### config.mk
export PLATFORM = asap7
export DESIGN_NAME = nop_phit_deserializer
export DESIGN_NICKNAME = d
export VERILOG_FILES = /design/src/rtl/nop_phit_deserializer.sv
export SDC_FILE = /design/constraint.sdc
export NUM_CORES = 1
export LEC_CHECK = 0
export BUFFER_PORTS_ARGS = -buffer_cell BUFx2_ASAP7_75t_R
export CAP_MARGIN = 20
export CORE_UTILIZATION = 45
export CORNER = TC
export DETAILED_ROUTE_END_ITERATION = 10
export PLACE_DENSITY_LB_ADDON = 0.3
export SLEW_MARGIN = 40
export SYNTH_ARGS = -nofsm -noshare
export SYNTH_HDL_FRONTEND = slang
export SYNTH_SLANG_ARGS = --single-unit
### constraint.sdc
# times in ps, capacitances in fF
create_clock -name clk -period 290 [get_ports clk]
set_input_delay 29 -clock clk [delete_from_list [all_inputs] [get_ports clk]]
set_output_delay 29 -clock clk [all_outputs]
set_load 1 [all_outputs]
### src/rtl/nop_phit_deserializer.sv
// Packs PHITS_PER_FLIT phits popped from a 1-cycle-latency FIFO read port into
// one flit and presents it on a valid/ready interface with full backpressure.
module nop_phit_deserializer #(
  parameter int PHIT_WIDTH     = 16,
  parameter int PHITS_PER_FLIT = 4
) (
  input  logic                                 clk,
  input  logic                                 rstn,
  input  logic [PHIT_WIDTH-1:0]                fifo_rd_data,
  input  logic                                 fifo_empty,
  output logic                                 fifo_rd_en,
  output logic [PHIT_WIDTH*PHITS_PER_FLIT-1:0] flit_data,
  output logic                                 flit_valid,
  input  logic                                 flit_ready
);

  // Handshake: a flit transfers on a clk edge where flit_valid and flit_ready
  // are both 1; flit_data is held stable while flit_valid=1 and flit_ready=0.

  localparam int P  = PHITS_PER_FLIT;
  localparam int CW = $clog2(P + 1);
  localparam logic [CW-1:0] CNT_FULL = CW'(P);
  localparam logic [CW-1:0] CNT_LAST = CW'(P - 1);
  localparam logic [CW:0]   P_WIDE   = (CW + 1)'(P);

  logic                           run;
  logic                           pend;
  logic [CW-1:0]                  cnt;
  logic [P-1:0][PHIT_WIDTH-1:0]   asm_buf;

  logic [CW-1:0]                  cnt_d;
  logic [P-1:0][PHIT_WIDTH-1:0]   asm_d;
  logic [PHIT_WIDTH*P-1:0]        data_d;
  logic                           valid_d;
  logic                           out_free;
  logic [CW:0]                    in_flight;

  // Phits already held plus the one still in flight bound further pops.
  assign in_flight  = {1'b0, cnt} + (CW + 1)'(pend);
  assign fifo_rd_en = run & ~fifo_empty & (in_flight < P_WIDE);
  assign out_free   = ~flit_valid | flit_ready;

  always_comb begin
    cnt_d   = cnt;
    asm_d   = asm_buf;
    data_d  = flit_data;
    valid_d = flit_valid;
    if (flit_valid && flit_ready) valid_d = 1'b0;
    if (pend) begin
      if (cnt == CNT_LAST && out_free) begin
        // Last phit goes straight to the output register, skipping asm_buf.
        data_d  = {fifo_rd_data, asm_buf[P-2:0]};
        valid_d = 1'b1;
        cnt_d   = '0;
      end else begin
        for (int i = 0; i < P; i++) begin
          if (cnt == CW'(i)) asm_d[i] = fifo_rd_data;
        end
        cnt_d = cnt + CW'(1);
      end
    end else if (cnt == CNT_FULL && out_free) begin
      data_d  = asm_buf;
      valid_d = 1'b1;
      cnt_d   = '0;
    end
  end

  always_ff @(posedge clk or negedge rstn) begin
    if (!rstn) begin
      run        <= 1'b0;
      pend       <= 1'b0;
      cnt        <= '0;
      asm_buf    <= '0;
      flit_data  <= '0;
      flit_valid <= 1'b0;
    end else begin
      run        <= 1'b1;
      pend       <= fifo_rd_en;
      cnt        <= cnt_d;
      asm_buf    <= asm_d;
      flit_data  <= data_d;
      flit_valid <= valid_d;
    end
  end

endmodule

==> impl_metrics.ini <==
[timing]
max_slew.worst_pin.slew_ps = 119
final_max_slew_viol_count = 0
fin_crit_sh_pct = 98.4
hold_violations = 0
slew_headroom_pct = 62.7
max_freq_mhz = 3500
fin_crit_ps = 285
rsz0062_at_grt = true
holdWs_ps = 12.8
skew_ps = 4.71
final-setup-viol-count = 0

[cts]
path_clk_slew_ps = 15
clock_latency_ps = 84
cts_buffers = 17
cts_root_buffer = BUFx4
cts.sinks = 134
cts_max_level = 4
cts_tree = built
clockBufferDepth = 2

[placed_design]
dp_hpwl_mm = 1.27
portBuffers = 85
finalWeightedCongestion = 0.560

[yosys]
synth_area_leader_cell = DFFASRHQNx1
synth_area_um2 = 92.6
synth.most_common_cell = DFFASRHQNx1
ys_warn_count = 1
synth_common_cells = 134 x DFFASRHQNx1, 117 x INVx1, 96 x OA21x2
synthArstFlopShare_pct = 100
synth-seq-cells = 134
avgSynthCellArea_um2 = 0.151
synth_flop_cell = DFFASRHQNx1
netlist.area_leader.share_pct = 54.9
yosysSeqAreaShare_pct = 54.9
yosys-top-cells-area = DFFASRHQNx1 55%, OA21x2 11%, AO221x1 10%, INVx1 5.5%, NAND2x1 4.7%
synth_cell_type_count = 23
syn_inst = 612

[worst_setup_path]
cp.arrival_ps = 360
crit_family = buffers and inverters
critPathSlowestCell = DFFASRHQNx1
crit_type = reg -> reg
startpoint_type = flop
cpPeakStageDelay_ps = 65
r2r_slack_ps = 5
cp_cell_sequence = BUFx3, BUFx4f, INVx1, AND4x1, BUFx6f, NOR2x1, AO21x1
cp.required_ps = 364
cp_num_buf_inv = 4
path_max_fanout = 32
cp-end-kind = flop

[finish]
diodes = 0
fin_nets = 887
area_delta_synth_final_pct = 24.1
finish.utilization_pct = 57.2
fill_cells = 1019
drive_gt1_share_pct = 34.2
multi_input_area_um2 = 32.4
seqCellArea_um2 = 50.8

[floorplanning]
die_area_um2 = 267
start_util_pct = 46.1
rows = 52
die_y_um = 16.3
fp.dieW_um = 16.3
ioPinCount = 86
core_area_um2 = 201

[route]
finalWirelength_mm = 1.96
routed_via_density = 6.74
initialDrtViolationCount = 188
post_drt_wl_per_cell_um = 1.99
final_antenna_net_count = 0
wirelength_m2_um = 677
dr_wl_m3_um = 998
drt_pass1_iterations = 4
m4_length_um = 221
vias = 6617
drc_errors = 0

[hold_path]
hold_class = in -> reg

[power_and_ir_drop]
ir_drop_uv = 5310
power_density_nw_per_um2 = 22500
p_leak_nw = 78.5

[global_route]
grt.total_usage_pct = 9.21
grt_pass1_vias = 5886
grt_overflow_total = 0
grt_max_degree = 65
grt_pass1_wl_mm = 3.08

[status]
outcome = finished, final reports clean

[job]
cap_violations = 0
==> per-layer routing <==
| metal | up-vias | track usage, % | part of all wire (%) |
|---|---|---|---|
| M7 | - | 0 | 0 |
| M6 | 0 | 0 | 0 |
| M5 | 0 | 2.62 | 3.1 |
| M4 | 77 | 2.56 | 11 |
| M3 | 487 | 18.6 | 51 |
| M2 | 3663 | 21.4 | 35 |
| M1 | 2390 | - | - |
==> final timing paths <==
path	start	to	cells after the start
hold / removal	fifo_rd_data[15]	asm_buf[15]	4
setup reg to reg	pend	asm_buf[43]	7
min in group asynchronous	rstn	asm_buf[19]	5
setup / recovery	pend	asm_buf[43]	7
max in group asynchronous	rstn	flit_data[4]	6
hold reg to reg	asm_buf[23]	asm_buf[23]	2
==> state kept, by name (all words and copies together), names as in the netlist <==
signal	flops
cnt	3
flit_data	64
asm_buf	64
pend	1
flit_valid	1
run	1
==> final cells by class <==
type                            count  share of cell area (%)
Clock buffer                       25                    3.99
Clock inverter                      5                   0.381
Inverter                          118                    4.51
Multi-Input combinational cell    309                    28.2
Sequential cell                   134                    44.2
Tap cell                          104                    2.64
Tie cell                          135                    5.14
Timing Repair Buffer              152                    10.9
==> cells in the final DEF (no fill, tap or decap), drive strengths merged <==
master and instances:
NAND2 50, OR4 3, OR3 3, AND4 2
XOR2 1, OA21 96, OR2 17, AO21 33
OA211 1, INV 123, AND3 1, OAI21 1
DFFASRHQN 134, AND2 1, BUF 177, TIEHI 135
NOR2 35, AOI21 1, AO221 64
==> worst min-delay path, stage by stage <==
cell    delay (ps)
BUFx2           15
BUFx2           18
BUFx2           24
AO21x1          23
==> logic make-up after synthesis <==
family          Yosys count  share of synthesized area (%)
other cells               1                         0.0473
flops                   134                           54.9
buf+inv                 168                           10.1
simple gates            112                           10.7
compound gates          196                           24.2
xor+xnor                  1                          0.173
==> metrics by stage <==
step	power, mW	instances	instance area (um2)	setup TNS, ps	setup WS [ps]
global route	2.67	982	115	-4.40	-4.40
CTS	2.58	976	114	0	1.13
global placement	2.01	906	106	0	22.2
finish	2.58	982	115	0	4.55
floorplan	1.79	746	98.4	0	28.1
detailed placement	2.02	906	106	0	16.8
==> what timing repair did <==
action                                  4_1_cts  5_1_grt
hold buffers                                 37        1
endpoints found under the setup margin        2       33
cloned                                        0        0
resized for setup                             3        7
setup buffers                                 3        4
endpoints found under the hold margin       118        2
pin swaps                                     0        2
==> where the power goes <==
group | switching, mW | internal (mW) | total, mW
combinational | 0.420 | 0.527 | 0.947
sequential | 0.145 | 0.950 | 1.10
clock | 0.212 | 0.327 | 0.539
total | 0.777 | 1.80 | 2.58
(Power assumes the default switching activity.)
